File: config.mk
export PLATFORM = ihp-sg13g2
export DESIGN_NAME = mem_stage
export DESIGN_NICKNAME = d
export VERILOG_FILES = /design/src/rtl/mem_stage.sv
export SDC_FILE = /design/constraint.sdc
export NUM_CORES = 1
export LEC_CHECK = 0
export BUFFER_PORTS_ARGS = -buffer_cell sg13g2_buf_2
export CAP_MARGIN = 20
export CORE_ASPECT_RATIO = 1.2
export CORE_MARGIN = 17
export CORE_UTILIZATION = 52
export CTS_CLUSTER_SIZE = 4
export DETAILED_ROUTE_END_ITERATION = 7
export PLACE_DENSITY = 0.83
export SYNTH_ARGS = -nofsm -noshare
export SYNTH_HDL_FRONTEND = slang
export SYNTH_SLANG_ARGS = --single-unit
File: constraint.sdc
create_clock -name i_clk -period 1.3 [get_ports i_clk]
set_input_delay 0.065 -clock i_clk [delete_from_list [all_inputs] [get_ports i_clk]]
set_output_delay 0.065 -clock i_clk [all_outputs]
set_load 0.03 [all_outputs]
File: src/rtl/mem_stage.sv
// -----------------------------------------------------------------------------
// mem_stage : memory stage of the 5-stage RV32I pipeline.
//
// Takes the EX/MEM register contents and bridges them onto a ready/valid
// data-memory bus. Stores are lane-replicated with byte-lane masks; load words
// are reduced to the addressed byte/half and sign- or zero-extended. Produces
// the MEM/WB register and holds the upstream stages with o_stall while a
// memory transaction is outstanding.
//
// Ports
//   i_clk, i_rst_n            clock, asynchronous active-low reset
//   i_vld .. i_pc             EX/MEM entry (sampled only while idle)
//   o_dmem_req .. o_dmem_mask data-memory request (registered, held until ready)
//   i_dmem_ready              request accepted this cycle
//   i_dmem_rvld, i_dmem_rdata read response
//   o_stall                   hold IF/ID/EX
//   o_vld .. o_pc             MEM/WB register, o_vld is a one-cycle pulse
//   o_trap_misalign           misaligned/undefined access, coincident with o_vld
// -----------------------------------------------------------------------------
module mem_stage #(
  parameter logic [31:0] RESET_PC = 32'h0000_0000
) (
  input  logic        i_clk,
  input  logic        i_rst_n,
  input  logic        i_vld,
  input  logic [31:0] i_res,
  input  logic [31:0] i_dmem_addr,
  input  logic [31:0] i_dmem_wdata,
  input  logic [2:0]  i_opsel,
  input  logic        i_mem_read,
  input  logic        i_mem_write,
  input  logic        i_mem_reg,
  input  logic [4:0]  i_rd_waddr,
  input  logic        i_rd_wen,
  input  logic [31:0] i_pc,
  output logic        o_dmem_req,
  output logic        o_dmem_wen,
  output logic [31:0] o_dmem_addr,
  output logic [31:0] o_dmem_wdata,
  output logic [3:0]  o_dmem_mask,
  input  logic        i_dmem_ready,
  input  logic        i_dmem_rvld,
  input  logic [31:0] i_dmem_rdata,
  output logic        o_stall,
  output logic        o_vld,
  output logic [31:0] o_res,
  output logic [4:0]  o_rd_waddr,
  output logic        o_rd_wen,
  output logic [31:0] o_pc,
  output logic        o_trap_misalign
);

  typedef enum logic [1:0] {
    ST_IDLE = 2'd0,
    ST_REQ  = 2'd1,
    ST_WAIT = 2'd2
  } state_t;

  // funct3 values 011, 110, 111 have no load/store meaning.
  function automatic logic opsel_legal(input logic [2:0] op);
    logic ok;
    case (op)
      3'b000, 3'b001, 3'b010, 3'b100, 3'b101: ok = 1'b1;
      default:                                ok = 1'b0;
    endcase
    return ok;
  endfunction

  // Undefined opsel is folded into the misaligned trap.
  function automatic logic access_bad(input logic [2:0] op, input logic [1:0] lo);
    logic bad;
    case (op[1:0])
      2'b01:   bad = lo[0];
      2'b10:   bad = (lo != 2'b00);
      default: bad = 1'b0;
    endcase
    return bad | ~opsel_legal(op);
  endfunction

  // Byte-lane enables; loads always fetch the full word.
  function automatic logic [3:0] lane_mask(input logic [2:0] op, input logic [1:0] lo,
                                           input logic store);
    logic [3:0] m;
    if (store) begin
      case (op[1:0])
        2'b00:   m = 4'b0001 << lo;
        2'b01:   m = 4'b0011 << {lo[1], 1'b0};
        default: m = 4'b1111;
      endcase
    end else begin
      m = 4'b1111;
    end
    return m;
  endfunction

  // Replicate the store operand across every lane it could land in.
  function automatic logic [31:0] lane_data(input logic [2:0] op, input logic [31:0] wd);
    logic [31:0] d;
    case (op[1:0])
      2'b00:   d = {4{wd[7:0]}};
      2'b01:   d = {2{wd[15:0]}};
      default: d = wd;
    endcase
    return d;
  endfunction

  // Pick the addressed byte/half out of the read word and extend it.
  function automatic logic [31:0] load_extend(input logic [2:0] op, input logic [1:0] lo,
                                              input logic [31:0] rd);
    logic [31:0] sh;
    logic [31:0] r;
    sh = rd >> {lo, 3'b000};
    case (op)
      3'b000:  r = {{24{sh[7]}}, sh[7:0]};
      3'b100:  r = {24'h00_0000, sh[7:0]};
      3'b001:  r = {{16{sh[15]}}, sh[15:0]};
      3'b101:  r = {16'h0000, sh[15:0]};
      default: r = rd;
    endcase
    return r;
  endfunction

  state_t      state_r, state_nxt_s;

  logic        stall_r,     stall_nxt_s;
  logic        req_r,       req_nxt_s;
  logic        wen_r,       wen_nxt_s;
  logic [31:0] addr_r,      addr_nxt_s;
  logic [31:0] wdata_r,     wdata_nxt_s;
  logic [3:0]  mask_r,      mask_nxt_s;
  logic        vld_r,       vld_nxt_s;
  logic [31:0] res_r,       res_nxt_s;
  logic [4:0]  rd_waddr_r,  rd_waddr_nxt_s;
  logic        rd_wen_r,    rd_wen_nxt_s;
  logic [31:0] pc_r,        pc_nxt_s;
  logic        trap_r,      trap_nxt_s;

  // Transaction context held across REQ/WAIT
  logic [2:0]  lat_op_r,    lat_op_nxt_s;
  logic [1:0]  lat_lo_r,    lat_lo_nxt_s;
  logic [4:0]  lat_rd_r,    lat_rd_nxt_s;
  logic        lat_wen_r,   lat_wen_nxt_s;
  logic [31:0] lat_pc_r,    lat_pc_nxt_s;
  logic        lat_store_r, lat_store_nxt_s;
  logic        lat_mreg_r,  lat_mreg_nxt_s;

  logic        mem_op_s;
  logic        bad_s;

  assign mem_op_s = i_mem_read | i_mem_write;
  assign bad_s    = access_bad(i_opsel, i_dmem_addr[1:0]);

  // FSM state register
  always_ff @(posedge i_clk or negedge i_rst_n) begin
    if (!i_rst_n) begin
      state_r <= ST_IDLE;
    end else begin
      state_r <= state_nxt_s;
    end
  end

  // FSM next-state logic
  always_comb begin
    state_nxt_s = state_r;
    case (state_r)
      ST_IDLE: begin
        if (i_vld && mem_op_s && !bad_s) begin
          state_nxt_s = ST_REQ;
        end else begin
          state_nxt_s = ST_IDLE;
        end
      end
      ST_REQ: begin
        if (i_dmem_ready) begin
          state_nxt_s = lat_store_r ? ST_IDLE : ST_WAIT;
        end else begin
          state_nxt_s = ST_REQ;
        end
      end
      ST_WAIT: begin
        if (i_dmem_rvld) begin
          state_nxt_s = ST_IDLE;
        end else begin
          state_nxt_s = ST_WAIT;
        end
      end
      default: state_nxt_s = ST_IDLE;
    endcase
  end

  // FSM output logic: next values of every registered output and the context
  always_comb begin
    stall_nxt_s     = (state_nxt_s != ST_IDLE);
    req_nxt_s       = req_r;
    wen_nxt_s       = wen_r;
    addr_nxt_s      = addr_r;
    wdata_nxt_s     = wdata_r;
    mask_nxt_s      = mask_r;
    vld_nxt_s       = 1'b0;
    res_nxt_s       = res_r;
    rd_waddr_nxt_s  = rd_waddr_r;
    rd_wen_nxt_s    = 1'b0;
    pc_nxt_s        = pc_r;
    trap_nxt_s      = 1'b0;
    lat_op_nxt_s    = lat_op_r;
    lat_lo_nxt_s    = lat_lo_r;
    lat_rd_nxt_s    = lat_rd_r;
    lat_wen_nxt_s   = lat_wen_r;
    lat_pc_nxt_s    = lat_pc_r;
    lat_store_nxt_s = lat_store_r;
    lat_mreg_nxt_s  = lat_mreg_r;
    case (state_r)
      ST_IDLE: begin
        if (i_vld && !mem_op_s) begin
          res_nxt_s      = i_res;
          rd_waddr_nxt_s = i_rd_waddr;
          rd_wen_nxt_s   = i_rd_wen;
          pc_nxt_s       = i_pc;
          vld_nxt_s      = 1'b1;
        end else if (i_vld && bad_s) begin
          // Trap retires without a bus request and without writeback
          res_nxt_s      = i_res;
          rd_waddr_nxt_s = i_rd_waddr;
          pc_nxt_s       = i_pc;
          vld_nxt_s      = 1'b1;
          trap_nxt_s     = 1'b1;
        end else if (i_vld) begin
          lat_op_nxt_s    = i_opsel;
          lat_lo_nxt_s    = i_dmem_addr[1:0];
          lat_rd_nxt_s    = i_rd_waddr;
          lat_wen_nxt_s   = i_rd_wen;
          lat_pc_nxt_s    = i_pc;
          lat_store_nxt_s = i_mem_write;
          lat_mreg_nxt_s  = i_mem_reg;
          res_nxt_s       = i_res;
          req_nxt_s       = 1'b1;
          wen_nxt_s       = i_mem_write;
          addr_nxt_s      = {i_dmem_addr[31:2], 2'b00};
          mask_nxt_s      = lane_mask(i_opsel, i_dmem_addr[1:0], i_mem_write);
          wdata_nxt_s     = lane_data(i_opsel, i_dmem_wdata);
        end else begin
          vld_nxt_s = 1'b0;
        end
      end
      ST_REQ: begin
        if (i_dmem_ready) begin
          req_nxt_s = 1'b0;
          if (lat_store_r) begin
            vld_nxt_s      = 1'b1;
            rd_waddr_nxt_s = lat_rd_r;
            pc_nxt_s       = lat_pc_r;
          end else begin
            vld_nxt_s = 1'b0;
          end
        end else begin
          req_nxt_s = 1'b1;
        end
      end
      ST_WAIT: begin
        if (i_dmem_rvld) begin
          res_nxt_s      = lat_mreg_r ? load_extend(lat_op_r, lat_lo_r, i_dmem_rdata) : res_r;
          rd_waddr_nxt_s = lat_rd_r;
          rd_wen_nxt_s   = lat_wen_r;
          pc_nxt_s       = lat_pc_r;
          vld_nxt_s      = 1'b1;
        end else begin
          vld_nxt_s = 1'b0;
        end
      end
      default: begin
        req_nxt_s = 1'b0;
      end
    endcase
  end

  // Registered outputs and transaction context
  always_ff @(posedge i_clk or negedge i_rst_n) begin
    if (!i_rst_n) begin
      stall_r     <= 1'b0;
      req_r       <= 1'b0;
      wen_r       <= 1'b0;
      addr_r      <= 32'h0000_0000;
      wdata_r     <= 32'h0000_0000;
      mask_r      <= 4'b0000;
      vld_r       <= 1'b0;
      res_r       <= 32'h0000_0000;
      rd_waddr_r  <= 5'd0;
      rd_wen_r    <= 1'b0;
      pc_r        <= RESET_PC;
      trap_r      <= 1'b0;
      lat_op_r    <= 3'b000;
      lat_lo_r    <= 2'b00;
      lat_rd_r    <= 5'd0;
      lat_wen_r   <= 1'b0;
      lat_pc_r    <= 32'h0000_0000;
      lat_store_r <= 1'b0;
      lat_mreg_r  <= 1'b0;
    end else begin
      stall_r     <= stall_nxt_s;
      req_r       <= req_nxt_s;
      wen_r       <= wen_nxt_s;
      addr_r      <= addr_nxt_s;
      wdata_r     <= wdata_nxt_s;
      mask_r      <= mask_nxt_s;
      vld_r       <= vld_nxt_s;
      res_r       <= res_nxt_s;
      rd_waddr_r  <= rd_waddr_nxt_s;
      rd_wen_r    <= rd_wen_nxt_s;
      pc_r        <= pc_nxt_s;
      trap_r      <= trap_nxt_s;
      lat_op_r    <= lat_op_nxt_s;
      lat_lo_r    <= lat_lo_nxt_s;
      lat_rd_r    <= lat_rd_nxt_s;
      lat_wen_r   <= lat_wen_nxt_s;
      lat_pc_r    <= lat_pc_nxt_s;
      lat_store_r <= lat_store_nxt_s;
      lat_mreg_r  <= lat_mreg_nxt_s;
    end
  end

  assign o_stall         = stall_r;
  assign o_dmem_req      = req_r;
  assign o_dmem_wen      = wen_r;
  assign o_dmem_addr     = addr_r;
  assign o_dmem_wdata    = wdata_r;
  assign o_dmem_mask     = mask_r;
  assign o_vld           = vld_r;
  assign o_res           = res_r;
  assign o_rd_waddr      = rd_waddr_r;
  assign o_rd_wen        = rd_wen_r;
  assign o_pc            = pc_r;
  assign o_trap_misalign = trap_r;

endmodule

==> results of run 1 <==
[cell type report]
| class | count | area share |
|---|---|---|
| Inverter | 11 | 0.002489 |
| Timing Repair Buffer | 626 | 0.2939 |
| Clock buffer | 49 | 0.06253 |
| Tie cell | 2 | 0.0006034 |
| Clock inverter | 5 | 0.001131 |
| Sequential cell | 187 | 0.3809 |
| Multi-Input combinational cell | 453 | 0.2584 |
[through the flow]
stage               power [mW]  setup WS (ns)  hold slack (ns)  instances  TNS [ns]
global route             24.86       -0.01887          0.01319       1333  -0.03784
floorplan                15.53         0.2048           0.1598        713         0
detailed placement       17.77        0.01436           0.2548       1091         0
CTS                      23.58        0.01629         0.002238       1318         0
global placement         17.60        0.06220           0.2538       1090         0
finish                   24.18        0.04837          0.02372       1333         0
[registers in the layout, summed over array words and instances, names as in the netlist, 2 cells and up]
| signal | count |
|---|---|
| lat_pc_r | 32 |
| o_dmem_wdata | 32 |
| o_pc | 32 |
| o_res | 32 |
| o_dmem_addr | 30 |
| lat_rd_r | 5 |
| o_rd_waddr | 5 |
| o_dmem_mask | 4 |
| lat_op_r | 3 |
| lat_lo_r | 2 |
| state_r | 2 |
[repair_timing]
item,in CTS,in global routing
endpoints found under the hold margin,180,1
gates resized for setup,0,21
setup buffers,0,14
hold buffers,173,1
setup endpoints to repair,0,82
[power by group]
group          total [mW]  internal, mW  switching [mW]
clock                5.54          3.66            1.88
combinational        7.00          3.18            3.82
sequential           11.6          10.6           0.989
total                24.2          17.5            6.68
[how the worst min path moves through the flow]
stage                          startpoint              end  slack (ns)
after global routing           i_opsel[0]  o_trap_misalign        0.01
after global placement    i_dmem_addr[30]  o_dmem_addr[30]        0.25
after floorplan                   i_rst_n      lat_lo_r[0]        0.16
after detailed placement   i_dmem_addr[2]   o_dmem_addr[2]        0.25
final                          i_opsel[0]  o_trap_misalign        0.02
after CTS                      i_opsel[0]  o_trap_misalign       0.002
[cell usage after synthesis, types with 9 or more instances]
cell,count
buf_1,14
a22oi_1,26
o21ai_1,56
a21oi_1,27
buf_2,17
buf_8,10
and2_1,9
nand2_1,45
buf_16,14
mux2_1,219
a221oi_1,16
nor2b_1,15
dfrbpq_1,187
inv_1,11
[layer usage]
| layer | up-vias | GRT usage |
|---|---|---|
| Metal2 | 4253 | 0.3910 |
| Metal3 | 633 | 0.1921 |
| Metal5 | - | 0 |
| Metal4 | 12 | 0.03054 |
| Metal1 | 3945 | - |
[cell usage in the layout, fill, tap and decap left out, drive strengths merged]
| cell | count |
|---|---|
| a21o | 2 |
| nand2 | 45 |
| mux2 | 219 |
| nor3 | 9 |
| o21ai | 56 |
| buf | 501 |
| nand2b | 6 |
| or2 | 3 |
| tielo | 2 |
| nand4 | 1 |
| dlygate4sd3 | 174 |
| nor2b | 15 |
| and2 | 9 |
| nand3b | 3 |
| nand3 | 3 |
| dfrbpq | 187 |
| a22oi | 26 |
| nor4 | 1 |
| a21oi | 30 |
| nor2 | 9 |
| a221oi | 16 |
| inv | 16 |
[kinds of logic after synthesis]
kind of cell           Yosys count  synth area share
buffers and inverters           71           0.07573
and+or+nand+nor                104           0.05358
other                            1         0.0004365
muxes                          219            0.2390
AOI/OAI and AO/OA              130           0.08036
DFF                            187            0.5509
[critical path: stages, from the launching register on]
cell and delay (ns):
dfrbpq_1 0.21, buf_2 0.13, nand2b_1 0.14, nand2b_2 0.06, buf_8 0.09, buf_1 0.08, buf_2 0.13, mux2_1 0.19
mux2_1 0.12
==> impl_metrics.toml, run 1 <==
[status]
status = "complete, but fails checks"
violations = "max-fanout violations"

[timing]
hold_viol = 0
finalCriticalPeriod_ns = 1.252
tightest_slew_ns = 0.3820
drv_fanout = 1
maxSlewHeadroom = 0.8477
period_share = 0.9628
fmax_ghz = 0.7990
final.setup_skew_ns = 0.01030
finalSetupViolations = 0
slew_violations = 0

[route]
viasPerCell = 6.634
ant_nets = 0
dr.max_layer_used = "Metal5"
drt_iter0_drc = 822
wl_metal4_microns = 5477
num_vias = 8843
metal2_length_microns = 26210
wire_per_inst_microns = 38.42
drc = 0
routed_wl_microns = 51210
dr_wl_metal3_microns = 19490
first_pass_iters = 5

[grt]
grt_usage = 0.1463
grt_max_degree = 17
grt_pass1_wl_microns = 72950
first_global_vias = 8699
antenna_found_initial = 0
grt_overflow = 0

[finish]
fillers = 1049
postLayoutCellArea_sq_um = 24060
multi_input_area_sq_um = 6216
fin_nets = 1507
final_util = 0.7668
area_growth_pct = 44.66
seqCellArea_sq_um = 9163
drive_gt1_frac = 0.3271
n_antenna_cell = 0

[logic_synthesis]
syn_area_sq_um = 16630
synth.largest_area_cell = "dfrbpq_1"
synth_top_area_share = 0.5509
ys_ff_latch = 187
synth_cells = 712
yosys_warnings = 1
synth_ff_type = "dfrbpq_1"
synth_area_leaders = "dfrbpq_1 55%, mux2_1 24%, buf_16 3.8%"
synth.avg_cell_area_sq_um = 23.36
yosysUniqueCellTypes = 29
ys_seq_area_frac = 0.5509

[floorplan]
tap_cells = 0
die_h_microns = 229.9
rows = 51
core_area_sq_um = 31370
num_io_pins = 320
die_w_microns = 197.2
dieArea_sq_um = 45350
start_util = 0.5301

[setup_path]
reg2reg_to = "o_pc[4]"
reg2reg_slack_ns = 0.05
setup.worst_path.start_class = "flip-flop"
required_ns = 1.55
crit_arrival_ns = 1.50
rr_worst_depth = 8
cp-endpoint = "o_pc[4]"
critPathKind = "reg -> reg"
cp_max_fo = 8
crit_path_start = "state_r[0]"
cp-end-kind = "flip-flop"
r2r_start = "state_r[0]"

[flow_run]
cap_violations = 0

[cts]
clk_pin_slew_ns = 0.03
clock_sinks = 187
clock_tree.buffer_depth = 3
clock_latency_ns = 0.37
root_buffer = "buf_8"
cts_tree = "done"
h-tree-depth = 5
cts_inserted_buffers = 49

[placement]
place_hpwl_microns = 30600
postPlaceCellArea_sq_um = 19460
routabilityCongestion = 0.6029
port_buffers = 317

[power]
ir_drop_uv = 14550
p_leak_nw = 740.7
powerDensity_nw_per_um2 = 1005

[hold_path]
worst_hold_path_type = "in -> reg"
hold_depth = 4
Note: power is estimated with default switching activity, not from simulation.
==> inputs of run 2 (changes only) <==
--- a/config.mk
+++ b/config.mk
@@ -12,7 +12,9 @@
 export CORE_UTILIZATION = 52
 export CTS_CLUSTER_SIZE = 4
 export DETAILED_ROUTE_END_ITERATION = 7
+export MAX_ROUTING_LAYER = Metal4
 export PLACE_DENSITY = 0.83
 export SYNTH_ARGS = -nofsm -noshare
 export SYNTH_HDL_FRONTEND = slang
 export SYNTH_SLANG_ARGS = --single-unit
+export TNS_END_PERCENT = 5
==> impl_metrics.toml, run 2 (synthesis gave the netlist of run 1 again) <==
[status]
status = "complete, but fails checks"
violations = "max-fanout violations, negative setup slack"

[route]
viasPerCell = 6.710
wl_metal4_microns = 5986
drt_iter0_drc = 762
metal2_length_microns = 25500
dr_wl_metal3_microns = 19440
num_vias = 8877
ant_nets = 0
first_pass_iters = 5
wire_per_inst_microns = 38.49
drc = 0
routed_wl_microns = 50920

[setup_path]
cp-end-kind = "flip-flop"
rr_worst_depth = 4
reg2reg_to = "o_res[4]"
cp_max_fo = 8
setup.worst_path.start_class = "flip-flop"
critPathKind = "reg -> reg"
r2r_start = "lat_lo_r[1]"
crit_arrival_ns = 1.54
required_ns = 1.52
reg2reg_slack_ns = -0.01

[grt]
grt_max_degree = 17
first_global_vias = 8764
grt_usage = 0.2032
antenna_found_initial = 0
grt_pass1_wl_microns = 73020
grt_overflow = 0

[floorplan]
core_area_sq_um = 31370
tap_cells = 0
start_util = 0.5301
rows = 51
num_io_pins = 320
die_h_microns = 229.9
die_w_microns = 197.2
dieArea_sq_um = 45350

[timing]
maxSlewHeadroom = 0.8173
rsz0062_at_grt = "true"
finalCriticalPeriod_ns = 1.312
drv_fanout = 1
finalSetupViolations = 3
final.setup_skew_ns = 0.01062
period_share = 1.009
fmax_ghz = 0.7625
hold_viol = 0
tightest_slew_ns = 0.4580
slew_violations = 0
worst_slack_ns = -0.01154
whs_ns = 0.01991

[power]
pwr-share-seq = 0.483
swShare = 0.2750
p_sw_mw = 6.620
p_leak_nw = 746.6
ir_drop_uv = 24270
powerDensity_nw_per_um2 = 1005
clkPwrFrac = 0.230
pwr-share-comb = 0.287
intPower_mw = 17.45

[finish]
postLayoutCellArea_sq_um = 23960
final_common_cell = "buf_2"
n_antenna_cell = 0
drive_gt1_frac = 0.3280
fin_nets = 1497
area_growth_pct = 44.09
final_cell_mix = "349 x buf_2, 219 x mux2_1, 186 x dfrbpq_1, 174 x dlygate4sd3_1, 70 x buf_1"

[flow_run]
cap_violations = 0

[cts]
clock_sinks = 187
clk_pin_slew_ns = 0.03
clock_tree.buffer_depth = 3
root_buffer = "buf_8"
cts_inserted_buffers = 49
cts_tree = "done"
h-tree-depth = 5
clock_latency_ns = 0.38

[hold_path]
hold_start = "i_opsel[0]"
hold_depth = 4
min_to = "o_trap_misalign"
worst_hold_path_type = "in -> reg"

[placement]
place_hpwl_microns = 30600
port_buffers = 317
routabilityCongestion = 0.7608
postPlaceCellArea_sq_um = 19460
[run 2: repair_timing]
item	in CTS	in global routing
hold endpoints to repair	180	1
setup endpoints to repair	0	81
hold buffers	173	1
gates resized for setup	0	21
setup buffers	0	4
[run 2: how the worst max path moves through the flow]
stage,from,to,slack [ns],cells past startpoint
global route,state_r[0],state_r[1],-0.07,5
finish,lat_lo_r[1],o_res[4],-0.01,4
floorplan,state_r[1],o_pc[0],0.20,8
CTS,state_r[1],lat_pc_r[30],0.02,6
detailed placement,state_r[1],lat_pc_r[18],0.01,6
global placement,state_r[1],lat_pc_r[15],0.06,6
[run 2: area by class of cell]
class                      count  area [sq um]
clock buffer                  49          1504
clock inverter                 5         27.22
fill                        1049          7408
inverter                      11         59.88
multi-input combinational    453          6216
sequential                   187          9163
tie                            2         14.52
timing repair buffer         616          6976
[run 2: layer usage]
metal	up-vias	global-route usage	part of all wire
Metal5	-	-	0
Metal4	0	0.03183	0.12
Metal3	686	0.1923	0.38
Metal2	4265	0.3889	0.50
Metal1	3926	-	-
[run 2: power by group through the flow]
stage          Combinational (mW)  Sequential, mW  Clock (mW)
5_1_grt                      7.24            11.8        5.77
3_3_place_gp                 6.10            11.5           0
4_1_cts                      6.59            11.5        5.48
3_5_place_dp                 6.24            11.5           0
6_report                     6.92            11.6        5.53
2_1_floorplan                2.73            12.8           0
[run 2: critical path, cell delays in order (launching register included)]
cell and delay [ns]:
dfrbpq_1 0.27, buf_1 0.12, o21ai_1 0.37, a221oi_1 0.24, o21ai_1 0.16
[run 2: metrics by stage]
stage / utilization / instances / power, mW / TNS (ns) / worst slack, ns
4_1_cts: 0.7593 / 1318 / 23.58 / 0 / 0.01629
3_3_place_gp: 0.6202 / 1090 / 17.60 / 0 / 0.06220
5_1_grt: 0.7638 / 1323 / 24.79 / -0.6865 / -0.07082
3_5_place_dp: 0.6205 / 1091 / 17.77 / 0 / 0.01436
6_report: 0.7638 / 1323 / 24.07 / -0.02507 / -0.01154
2_1_floorplan: - / 713 / 15.53 / 0 / 0.2048
